==> config.mk <==
export PLATFORM = ihp-sg13g2
export DESIGN_NAME = led_strip_ctrl
export DESIGN_NICKNAME = d
export VERILOG_FILES = /design/src/rtl/led_strip_pkg.sv /design/src/rtl/led_pos_map.sv /design/src/rtl/led_strip_ctrl.sv
export SDC_FILE = /design/constraint.sdc
export NUM_CORES = 1
export LEC_CHECK = 0
export BUFFER_PORTS_ARGS = -buffer_cell sg13g2_buf_4
export CAP_MARGIN = 20
export CORE_MARGIN = 20
export CORE_UTILIZATION = 35
export DETAILED_ROUTE_END_ITERATION = 7
export GPL_TIMING_DRIVEN = 0
export PLACE_DENSITY = 0.59
export SYNTH_ARGS = -nofsm -noshare
export SYNTH_HDL_FRONTEND = slang
export SYNTH_SLANG_ARGS = --single-unit
export TNS_END_PERCENT = 1
==> constraint.sdc <==
create_clock -name clk_i -period 2.1 [get_ports clk_i]
set_clock_uncertainty 0.1 [all_clocks]
set_input_delay 0.21 -clock clk_i [delete_from_list [all_inputs] [get_ports clk_i]]
set_output_delay 0.21 -clock clk_i [all_outputs]
set_load 0.005 [all_outputs]
==> src/rtl/led_strip_pkg.sv <==
// Shared types and helpers for the stopwatch-game LED strip driver.
package led_strip_pkg;

  typedef enum logic [1:0] {
    MODE_DOT = 2'b00,
    MODE_BAR = 2'b01,
    MODE_OFF = 2'b10
  } led_mode_t;

  typedef enum logic {
    ST_RUN  = 1'b0,
    ST_SHOW = 1'b1
  } led_state_t;

  // Segment <-> LED index mapping. The legacy order is its own inverse, so
  // the same function also turns an LED index back into its segment.
  function automatic int map_index(input int idx, input logic dir, input int led_num);
    if (dir) begin
      return idx;
    end
    return (idx == 0) ? 0 : (led_num - idx);
  endfunction

endpackage

==> src/rtl/led_pos_map.sv <==
// Turns the game counter into a segment number and an LED position.
module led_pos_map
  import led_strip_pkg::*;
#(
  parameter int LED_NUM = 10,
  parameter int CNT_LIM = 100,
  parameter int CW      = $clog2(CNT_LIM) + 1,
  parameter int LW      = $clog2(LED_NUM)
) (
  input  logic [CW-1:0] cnt_i,
  input  logic          dir_i,
  output logic          valid_o,
  output logic [LW-1:0] pos_o,
  output logic [CW-1:0] seg_o
);

  localparam int CNT_DELTA = CNT_LIM / LED_NUM;

  // Counter values past the last full segment have no LED position at all.
  always_comb begin
    seg_o   = cnt_i / CW'(CNT_DELTA);
    valid_o = (int'(cnt_i) < LED_NUM * CNT_DELTA);
    pos_o   = '0;
    if (valid_o) begin
      pos_o = LW'(map_index(int'(seg_o), dir_i, LED_NUM));
    end
  end

endmodule

==> src/rtl/led_strip_ctrl.sv <==
// LED strip driver: live position display, stop latch with scoring, and
// a fixed-length blink of the latched LED.
module led_strip_ctrl
  import led_strip_pkg::*;
#(
  parameter int LED_NUM    = 10,
  parameter int CNT_LIM    = 100,
  parameter int BLINK_DIV  = 25_000_000,
  parameter int HIT_BLINKS = 3
) (
  input  logic                         clk_i,
  input  logic                         rst_i,
  input  logic [$clog2(CNT_LIM):0]     cnt_i,
  input  logic [LED_NUM-1:0]           sw_i,
  input  logic [1:0]                   mode_i,
  input  logic                         dir_i,
  input  logic [$clog2(LED_NUM)-1:0]   target_i,
  input  logic                         stop_i,
  output logic [LED_NUM-1:0]           led_o,
  output logic                         hit_o,
  output logic                         busy_o
);

  localparam int CW = $clog2(CNT_LIM) + 1;
  localparam int LW = $clog2(LED_NUM);
  localparam int HW = (BLINK_DIV > 1) ? $clog2(BLINK_DIV) : 1;
  localparam int TW = $clog2(2 * HIT_BLINKS + 1);

  logic               map_valid;
  logic [LW-1:0]      map_pos;
  logic [CW-1:0]      map_seg;
  logic [LED_NUM-1:0] map_leds;
  logic               stop_hit;

  led_state_t         state_q, state_d;
  logic               phase_q, phase_d;
  logic [HW-1:0]      half_q, half_d;
  logic [TW-1:0]      tog_q, tog_d;
  logic [LW-1:0]      lpos_q, lpos_d;
  logic               lvalid_q, lvalid_d;
  logic               hit_d, busy_d;
  logic [LED_NUM-1:0] led_d;

  led_pos_map #(
    .LED_NUM(LED_NUM),
    .CNT_LIM(CNT_LIM),
    .CW     (CW),
    .LW     (LW)
  ) u_map (
    .cnt_i  (cnt_i),
    .dir_i  (dir_i),
    .valid_o(map_valid),
    .pos_o  (map_pos),
    .seg_o  (map_seg)
  );

  // Live strip pattern: a single dot, or every enabled LED up to the current segment.
  always_comb begin
    map_leds = '0;
    if (map_valid) begin
      for (int j = 0; j < LED_NUM; j++) begin
        if (mode_i == MODE_DOT) begin
          map_leds[j] = sw_i[j] && (j == int'(map_pos));
        end else if (mode_i == MODE_BAR) begin
          map_leds[j] = sw_i[j] && (map_index(j, dir_i, LED_NUM) <= int'(map_seg));
        end
      end
    end
  end

  // A stop scores only on a real, enabled LED matching the target.
  always_comb begin
    stop_hit = map_valid && (int'(target_i) == int'(map_pos)) && sw_i[map_pos];
  end

  // Next-state logic: RUN follows the map, SHOW blinks the latched LED.
  always_comb begin
    state_d  = state_q;
    phase_d  = phase_q;
    half_d   = half_q;
    tog_d    = tog_q;
    lpos_d   = lpos_q;
    lvalid_d = lvalid_q;
    hit_d    = hit_o;
    busy_d   = 1'b0;
    led_d    = map_leds;
    case (state_q)
      ST_RUN: begin
        if (stop_i) begin
          state_d  = ST_SHOW;
          lpos_d   = map_pos;
          lvalid_d = map_valid;
          hit_d    = stop_hit;
          phase_d  = 1'b1;
          half_d   = '0;
          tog_d    = '0;
          busy_d   = 1'b1;
          led_d    = map_valid ? (LED_NUM'(1) << map_pos) : '0;
        end
      end
      ST_SHOW: begin
        busy_d = 1'b1;
        if (half_q == HW'(BLINK_DIV - 1)) begin
          half_d  = '0;
          phase_d = ~phase_q;
          tog_d   = tog_q + 1'b1;
        end else begin
          half_d = half_q + 1'b1;
        end
        led_d = (phase_d && lvalid_q) ? (LED_NUM'(1) << lpos_q) : '0;
        if ((half_q == HW'(BLINK_DIV - 1)) && (tog_q == TW'(2 * HIT_BLINKS - 1))) begin
          state_d = ST_RUN;
          busy_d  = 1'b0;
          led_d   = '0;
        end
      end
      default: begin
        state_d = ST_RUN;
      end
    endcase
  end

  // State, blink counters and all outputs are registered.
  always_ff @(posedge clk_i or posedge rst_i) begin
    if (rst_i) begin
      state_q  <= ST_RUN;
      phase_q  <= 1'b0;
      half_q   <= '0;
      tog_q    <= '0;
      lpos_q   <= '0;
      lvalid_q <= 1'b0;
      hit_o    <= 1'b0;
      busy_o   <= 1'b0;
      led_o    <= '0;
    end else begin
      state_q  <= state_d;
      phase_q  <= phase_d;
      half_q   <= half_d;
      tog_q    <= tog_d;
      lpos_q   <= lpos_d;
      lvalid_q <= lvalid_d;
      hit_o    <= hit_d;
      busy_o   <= busy_d;
      led_o    <= led_d;
    end
  end

endmodule

==> results of run 1 <==
[path summary, 6_finish.rpt]
kind | end | slack [ns] | depth (start not counted)
min in group asynchronous | half_q[22] | 0.45 | 4
worst max-delay path | hit_o | 0.09 | 17
worst min-delay path | led_o[0] | 0.08 | 3
worst max register to register | led_o[0] | 0.22 | 12
worst min register to register | hit_o | 0.19 | 2
max in group asynchronous | lpos_q[0] | 1.16 | 5
[report_power, final]
group / switching [mW] / internal, mW
sequential: 0.0603 / 1.31
combinational: 0.241 / 0.188
clock: 0.186 / 0.160
total: 0.488 / 1.66
[cells by family (layout without fill, tap and decap cells)]
logic type	after synthesis	in the layout	share of synthesized area
AO/OA/AOI/OAI	129	129	0.201
XOR/XNOR	14	14	0.0313
buffers and inverters	57	143	0.0768
flip-flops	46	46	0.347
multiplexers	7	7	0.0226
AND/OR/NAND/NOR	234	234	0.322
[cell usage after synthesis (all sizes together)]
cell	count	area [um2]
nand3b	4	50.8
or4	3	43.5
nand4	15	163
and4	3	43.5
nand2b	9	81.6
nand2	50	367
mux2	6	109
xnor2	6	87.1
a21oi	35	334
and3	5	63.5
or3	3	38.1
nor2b	11	107
nor2	46	341
nand3	34	308
dfrbpq	46	2250
and2	15	136
inv	21	114
o21ai	57	517
xor2	8	116
a221oi	9	131
or2	12	109
buf	36	385
a22oi	18	195
mux4	1	38.1
nor4	5	54.4
a21o	10	127
nor3	19	187
[sequential cells by signal, indices dropped and copies added (netlist names)]
name and count:
lvalid_q 1, lpos_q 4, state_q 1, phase_q 1
tog_q 3, hit_o 1, led_o 10, half_q 25
[metrics by stage]
stage | worst slack, ns | hold WS [ns] | util | instance area (um2) | instances
6_report | 0.0851 | 0.0758 | 0.422 | 7580 | 573
3_5_place_dp | -0.531 | 0.183 | 0.403 | 7230 | 554
5_1_grt | -0.0182 | 0.0680 | 0.422 | 7580 | 573
2_1_floorplan | 0.251 | 0.170 | - | 6500 | 487
3_3_place_gp | -0.0864 | 0.182 | 0.389 | 6990 | 521
4_1_cts | -0.0327 | 0.0696 | 0.413 | 7430 | 569
[worst min-delay path: stages]
cell	delay, ns
buf_4	0.07
nand3_1	0.04
o21ai_1	0.06
[metal layers]
layer | vias to the layer above | GRT usage | part of all wire
Metal1 | 1931 | - | -
Metal2 | 1778 | 0.183 | 0.53
Metal3 | 139 | 0.0987 | 0.41
Metal4 | 0 | 0.00336 | 0.054
Metal5 | - | 0 | 0
[layout make-up]
| cell class | count | area share |
|---|---|---|
| inverter | 21 | 0.0151 |
| clock buffer | 9 | 0.0172 |
| buffer | 36 | 0.0527 |
| multi-input combinational | 384 | 0.499 |
| clock inverter | 2 | 0.00144 |
| timing repair buffer | 75 | 0.117 |
| sequential | 46 | 0.297 |
[timing repair]
item	in CTS	in global routing
setup buffers	4	4
endpoints found under the setup margin	12	13
pin swaps	3	10
resized for setup	7	19
cloned	0	0
==> flow_metrics.py, run 1 <==
metrics = {
    "layout": {
        "multi_input_area_um2": 3780,
        "final_cell_mix": "o21ai_1, buf_4, buf_1, nand2_1, dfrbpq_1",
        "fillerInstances": 1154,
        "area_growth_pct": 16.6,
        "drive_gt1_frac": 0.157,
        "diodes": 0,
        "nNetsFinal": 601,
        "ff_latch_area_um2": 2250,
        "final_common_cell": "o21ai_1",
    },
    "run": {
        "max-cap-violations": 0,
    },
    "setup_path": {
        "setup.worst_path.class": "input port to register",
        "end_kind": "register",
        "cp_max_fo": 8,
        "critPathLaunchType": "input port",
        "crit_required_ns": 2.10,
        "path_buf_inv": 8,
        "crit_top_cell": "o21ai_1",
        "cp.arrival_ns": 2.02,
        "path_cells": "buf_4, buf_4, buf_16, buf_8, buf_8, a22oi_1, o21ai_1, a221oi_1, buf_2, buf_8, mux2_1, o21ai_1, buf_2, nand2_2, a221oi_1, o21ai_1, o21ai_1",
        "crit_start": "cnt_i[4]",
        "critPathTopFamily": "compound AO/OA/AOI/OAI gates",
        "r2r_start": "half_q[6]",
        "critPathSlowestCell": "a221oi_1",
        "slowest_delay_ns": 0.22,
    },
    "place": {
        "dp_hpwl_mm": 12.4,
        "numPortBuffers": 34,
        "routabilityCongestion": 0.492,
    },
    "synth": {
        "yosysWarnings": 1,
        "seq_area_frac_synth": 0.347,
        "synth.distinct_cells": 36,
        "synth_area_um2": 6500,
        "ys_ff_latch": 46,
        "syn_nets": 515,
        "synthesis.area_per_instance_um2": 13.3,
        "syn_inst": 487,
    },
    "drt": {
        "wl_metal2_mm": 8.30,
        "wl_metal3_mm": 6.43,
        "postRouteWirelength_mm": 15.6,
        "drc": 0,
        "first_iter_violations": 270,
        "drtPass1Iterations": 4,
        "vias": 3848,
        "post_drt_wl_per_cell_um": 27.2,
        "ant_nets": 0,
        "dr_wl_metal4_um": 838,
        "via_per_inst": 6.72,
    },
    "grt": {
        "grt_pass1_vias": 3818,
        "grt_pass1_wl_mm": 24.7,
        "antenna_found_initial": 0,
        "grt_max_degree": 9,
        "grt-ovfl-total": 0,
        "grt_usage": 0.0686,
    },
    "worst_hold_path": {
        "hp-class": "input port to register",
        "worstHoldStart": "sw_i[0]",
    },
    "sta": {
        "relSlewSlack": 0.860,
        "hold_violations": 0,
        "fmax_mhz": 496,
        "tns_ns": 0,
        "min_period_ns": 2.01,
        "drv_slew": 0,
        "timing.final.crit_share": 0.959,
        "tightest_slew_ns": 0.351,
        "setup_viol": 0,
        "drv_fanout": 0,
    },
    "clocking": {
        "holdBufCountCts": 0,
        "clk_path_buf_depth": 2,
        "cts_tree": "built",
        "numCtsBuffers": 9,
        "root_buffer": "buf_4",
        "clk_latency_ns": 0.23,
        "h-tree-depth": 3,
        "cts.reportedPaths.clkPinSlew_ns": 0.04,
        "cts_sinks": 46,
    },
    "power": {
        "cellPowerDensity_nw_per_um2": 284,
        "irDropWorstVdd_mv": 3.63,
        "power_mw": 2.15,
        "p_leak_nw": 680,
    },
    "floorplan": {
        "die-area_um2": 31100,
        "n_tap_cell": 0,
        "die_h_um": 176,
        "fp.dieW_um": 176,
        "start_util": 0.362,
        "boundaryPins": 40,
        "core_um2": 18000,
        "rows": 35,
    },
    "outcome": {
        "status": "complete, no violations",
    },
}
(Power assumes the default switching activity.)
==> run 2: changes to the inputs <==
--- a/config.mk
+++ b/config.mk
@@ -10,7 +10,6 @@
 export CORE_MARGIN = 20
 export CORE_UTILIZATION = 35
 export DETAILED_ROUTE_END_ITERATION = 7
-export GPL_TIMING_DRIVEN = 0
 export PLACE_DENSITY = 0.59
 export SYNTH_ARGS = -nofsm -noshare
 export SYNTH_HDL_FRONTEND = slang
==> run 2 against run 1 <==
Against the previous run:
- core utilization decreased by 1.5 points
- worst hold slack improved by 0.0065 ns
- design area decreased by 3.6%
- clock power decreased by 1%
- register-to-register slack about the same
- critical endpoint is now led_o[0]
- largest cell class unchanged
==> flow_metrics.py, run 2 (same netlist as run 1, synthesis figures left out) <==
metrics = {
    "floorplan": {
        "die-area_um2": 31100,
        "n_tap_cell": 0,
        "rows": 35,
        "start_util": 0.362,
        "core_um2": 18000,
        "fp.dieW_um": 176,
        "boundaryPins": 40,
        "die_h_um": 176,
    },
    "drt": {
        "via_per_inst": 6.50,
        "wl_metal2_mm": 7.45,
        "ant_nets": 0,
        "vias": 3670,
        "first_iter_violations": 179,
        "drc": 0,
        "dr_wl_metal4_um": 748,
        "drtPass1Iterations": 4,
        "post_drt_wl_per_cell_um": 24.9,
        "postRouteWirelength_mm": 14.1,
        "wl_metal3_mm": 5.86,
    },
    "setup_path": {
        "crit_required_ns": 2.10,
        "ff2ff_path_depth": 11,
        "critPathTopFamily": "simple AND/OR/NAND/NOR gates",
        "path_buf_inv": 2,
        "cp.arrival_ns": 1.87,
        "reg2reg_slack_ns": 0.23,
        "critPathLaunchType": "register",
        "crit_start": "half_q[8]",
        "critPathSlowestCell": "dfrbpq_1",
        "r2r_start": "half_q[8]",
        "path_cells": "nor4_1, nand3b_1, nor4_1, nand4_1, buf_4, nor4_1, nor3_1, nand2b_1, inv_1, a221oi_1, o21ai_1",
        "r2r-end": "led_o[0]",
        "crit_top_cell": "nor4_1",
        "cp_max_fo": 7,
        "end_kind": "register",
        "setup.worst_path.class": "register to register",
        "slowest_delay_ns": 0.21,
    },
    "grt": {
        "grt_max_degree": 9,
        "grt_pass1_wl_mm": 23.3,
        "grt_usage": 0.0632,
        "grt-ovfl-total": 0,
        "antenna_found_initial": 0,
        "grt_pass1_vias": 3755,
    },
    "worst_hold_path": {
        "holdPathStages": 3,
        "hold_end": "led_o[0]",
        "worstHoldStart": "sw_i[0]",
        "hp-class": "input port to register",
    },
    "clocking": {
        "cts_setup_buffers": 0,
        "holdBufCountCts": 0,
        "h-tree-depth": 3,
        "clk_latency_ns": 0.23,
        "post_cts_resized": 0,
        "clk_path_buf_depth": 2,
        "root_buffer": "buf_4",
        "cts_sinks": 46,
        "cts_tree": "built",
        "numCtsBuffers": 9,
        "cts.reportedPaths.clkPinSlew_ns": 0.04,
    },
    "power": {
        "power.switching_uw": 469,
        "combPwrFrac": 0.187,
        "irDropWorstVdd_mv": 8.29,
        "clkPwrFrac": 0.162,
        "p_seq_frac": 0.650,
        "p_int_mw": 1.64,
        "p_leak_nw": 691,
        "power_mw": 2.11,
        "cellPowerDensity_nw_per_um2": 289,
        "swShare": 0.222,
    },
    "layout": {
        "drive_gt1_frac": 0.110,
        "top_regs": "half_q (25), led_o (10), lpos_q (4)",
        "area_growth_pct": 12.4,
        "largest_reg_flops": 25,
        "final_common_cell": "buf_1",
        "nNetsFinal": 593,
        "top_register": "half_q",
        "final_cell_mix": "buf_1, o21ai_1, nand2_1",
        "fin_area_um2": 7310,
        "diodes": 0,
    },
    "sta": {
        "fmax_mhz": 535,
        "tightest_slew_ns": 0.332,
        "drv_slew": 0,
        "setup_viol": 0,
        "relSlewSlack": 0.868,
        "drv_fanout": 0,
        "rsz0062_at_grt": "false",
        "tns_ns": 0,
        "min_period_ns": 1.87,
        "timing.final.crit_share": 0.890,
        "hold_violations": 0,
    },
    "run": {
        "max-cap-violations": 0,
    },
    "place": {
        "placed_area_um2": 7170,
        "numPortBuffers": 38,
        "routabilityCongestion": 0.507,
        "dp_hpwl_mm": 11.4,
    },
    "outcome": {
        "status": "complete, no violations",
    },
}
-- run 2: changes by cell type in the layout (fill, tap and decap cells not counted), sizes merged --
cell  delta
buf      -8
-- run 2: power groups by stage --
stage                     sequential (mW)  clock [mW]  combinational, mW
after floorplan                      1.37           0              0.280
after global placement               1.38           0              0.385
after detailed placement             1.39           0              0.392
after CTS                            1.37       0.355              0.394
after global routing                 1.38       0.384              0.446
final                                1.37       0.343              0.396
-- run 2: how the worst max path moves through the flow --
stage,end,slack (ns),depth (start not counted)
floorplan,hit_o,0.25,14
global route,led_o[0],0.10,10
global placement,hit_o,0.11,13
CTS,led_o[0],0.22,10
detailed placement,hit_o,0.09,13
finish,led_o[0],0.23,11
-- run 2: cell type report --
type	instances	area [um2]
multi-input cells	384	3750
flip-flops and latches	46	2250
clock inverters	2	10.9
inverters	21	114
fillers	1169	10700
clock buffers	9	131
repair buffers	103	1050
-- run 2: through the flow --
step / std cells / hold WS (ns) / setup slack (ns) / util
final: 565 / 0.0824 / 0.232 / 0.407
after global placement: 554 / 0.193 / 0.106 / 0.399
after global routing: 565 / 0.0748 / 0.101 / 0.407
after floorplan: 487 / 0.170 / 0.251 / -
after detailed placement: 554 / 0.194 / 0.0940 / 0.399
after CTS: 565 / 0.0795 / 0.224 / 0.407
-- run 2: worst register-to-register path: stages, from the launching register on --
cell      delay [ns]
dfrbpq_1        0.21
nor4_1          0.16
nand3b_1        0.11
nor4_1          0.15
nand4_1         0.17
buf_4           0.14
nor4_1          0.16
nor3_1          0.12
nand2b_1        0.13
inv_1           0.06
a221oi_1        0.17
o21ai_1         0.08
-- run 2: metal layers --
metal / track usage / share of wire / vias to the layer above
Metal5: 0 / 0 / -
Metal4: 0.00102 / 0.053 / 0
Metal3: 0.0942 / 0.42 / 129
Metal2: 0.167 / 0.53 / 1626
Metal1: - / - / 1915
==> run 3: changes to the inputs <==
==> constraint.sdc (replaced) <==
create_clock -name clk_i -period 2.1 [get_ports clk_i]
set_clock_uncertainty 0.1 [all_clocks]
set_input_delay 0.105 -clock clk_i [delete_from_list [all_inputs] [get_ports clk_i]]
set_output_delay 0.105 -clock clk_i [all_outputs]
set_load 0.005 [all_outputs]
==> run 3 against run 2 <==
Against the previous run:
- sequential share of layout area increased by 0.21 points
- critical path depth down 1
- critical endpoint unchanged
- sequential power about the same
- combinational power decreased by 2%
- total power fell by 0.13%
- fmax decreased by 1.0%
==> flow_metrics.py, run 3 (same netlist as run 1, synthesis figures left out) <==
metrics = {
    "outcome": {
        "status": "complete, no violations",
    },
    "power": {
        "p_leak_nw": 693,
        "p_seq_frac": 0.651,
        "combPwrFrac": 0.185,
        "power.switching_uw": 471,
        "clkPwrFrac": 0.164,
        "irDropWorstVdd_mv": 5.17,
        "cellPowerDensity_nw_per_um2": 290,
        "swShare": 0.224,
        "p_int_mw": 1.64,
    },
    "grt": {
        "grt_usage": 0.0630,
        "grt-ovfl-total": 0,
        "grt_max_degree": 9,
        "antenna_found_initial": 0,
        "grt_pass1_wl_mm": 23.1,
        "grt_pass1_vias": 3688,
    },
    "layout": {
        "fin_area_um2": 7260,
        "drive_gt1_frac": 0.109,
        "final_cell_mix": "o21ai_1, buf_1, nand2_1",
        "nNetsFinal": 586,
        "utilization": 0.404,
        "top_register": "half_q",
        "fillerInstances": 1183,
        "final_common_cell": "o21ai_1",
        "stdcell_count": 558,
        "diodes": 0,
        "top_regs": "half_q (25), led_o (10), lpos_q (4)",
        "largest_reg_flops": 25,
        "area_growth_pct": 11.7,
    },
    "setup_path": {
        "critPathLaunchType": "register",
        "critPathSlowestCell": "nor2b_1",
        "cp.arrival_ns": 1.88,
        "path_cells": "nor4_1, nand3b_1, nor4_1, nand4_1, buf_4, xnor2_1, nor3_1, nor2b_1, a221oi_1, o21ai_1",
        "end_kind": "register",
        "setup.worst_path.class": "register to register",
        "crit_required_ns": 2.09,
        "cp_max_fo": 7,
        "crit_top_cell": "nor4_1",
        "slowest_delay_ns": 0.23,
    },
    "drt": {
        "vias": 3709,
        "first_iter_violations": 231,
        "drc": 0,
        "via_per_inst": 6.65,
        "drtPass1Iterations": 4,
        "ant_nets": 0,
        "post_drt_wl_per_cell_um": 25.2,
        "postRouteWirelength_mm": 14.1,
    },
    "clocking": {
        "clk_latency_ns": 0.23,
        "clk_path_buf_depth": 2,
        "h-tree-depth": 3,
        "cts_tree": "built",
        "cts.reportedPaths.clkPinSlew_ns": 0.05,
        "root_buffer": "buf_4",
        "numCtsBuffers": 9,
        "cts_sinks": 46,
    },
    "sta": {
        "drv_slew": 0,
        "relSlewSlack": 0.866,
        "setup_viol": 0,
        "tightest_slew_ns": 0.336,
        "timing.final.crit_share": 0.899,
        "min_period_ns": 1.89,
        "tns_ns": 0,
        "rsz0062_at_grt": "false",
        "fmax_mhz": 530,
        "drv_fanout": 0,
        "hold_violations": 0,
    },
    "floorplan": {
        "die-area_um2": 31100,
        "core_um2": 18000,
        "rows": 35,
        "n_tap_cell": 0,
        "start_util": 0.362,
        "fp.dieW_um": 176,
        "die_h_um": 176,
        "boundaryPins": 40,
    },
    "run": {
        "max-cap-violations": 0,
    },
    "place": {
        "placed_area_um2": 7090,
        "dp_hpwl_mm": 11.4,
        "dp_cells": 545,
        "numPortBuffers": 38,
        "routabilityCongestion": 0.500,
    },
    "worst_hold_path": {
        "hp-class": "input port to register",
    },
}
## run 3: cell types whose count changed in the layout (fill, tap and decap cells not counted), sizes merged
cell	before	now
dlygate4sd3	0	2
buf	112	103
## run 3: what timing repair did
action | CTS | global route
hold buffers | 2 | 0
resized for setup | 0 | 0
endpoints found under the setup margin | 0 | 0
setup buffers | 0 | 0
endpoints found under the hold margin | 2 | 0
## run 3: metrics by stage
step / setup slack [ns] / power, mW / hold slack [ns]
3_3_place_gp: 0.144 / 1.76 / 0.194
2_1_floorplan: 0.356 / 1.65 / 0.113
4_1_cts: 0.196 / 2.12 / 0.00738
3_5_place_dp: 0.109 / 1.77 / 0.196
6_report: 0.212 / 2.11 / 0.00649
5_1_grt: 0.0582 / 2.21 / 0.0194
## run 3: metal layers
layer   global-route usage  part of all wire  up-vias  routed length [um]
Metal1                   -                 -     1891                   -
Metal2               0.166              0.54     1721                7640
Metal3              0.0937              0.42       97                5940
Metal4             0.00102             0.035        0                 494
Metal5                   0                 0        -                   0
## run 3: cell type report
class                           count  area, um2  area share
Clock inverter                      2       10.9     0.00150
Clock buffer                        9        131      0.0180
Timing Repair Buffer               96       1000       0.138
Inverter                           21        114      0.0157
Sequential cell                    46       2250       0.310
Multi-Input combinational cell    384       3750       0.516
## run 3: critical path: cells and delay by family (launching register included)
family,cells,cell delay (ns)
flops,1,0.21
simple gates,6,0.97
xor+xnor,1,0.13
compound gates,2,0.21
buf+inv,1,0.14
## run 3: path summary, 6_finish.rpt
check / slack (ns) / startpoint / cells past startpoint / end
max: 0.21 / half_q[8] / 10 / led_o[0]
min: 0.006 / sw_i[8] / 3 / led_o[8]
max reg2reg: 0.21 / half_q[8] / 10 / led_o[0]
min reg2reg: 0.21 / hit_o / 2 / hit_o
max in group asynchronous: 1.32 / rst_i / 5 / half_q[5]
min in group asynchronous: 0.04 / rst_i / 2 / tog_q[1]
## run 3: power by group through the flow
stage	registers, mW	clock network, mW	logic [mW]
floorplan	1.37	0	0.280
global placement	1.38	0	0.376
detailed placement	1.39	0	0.384
CTS	1.37	0.360	0.388
global route	1.38	0.391	0.433
finish	1.37	0.345	0.390
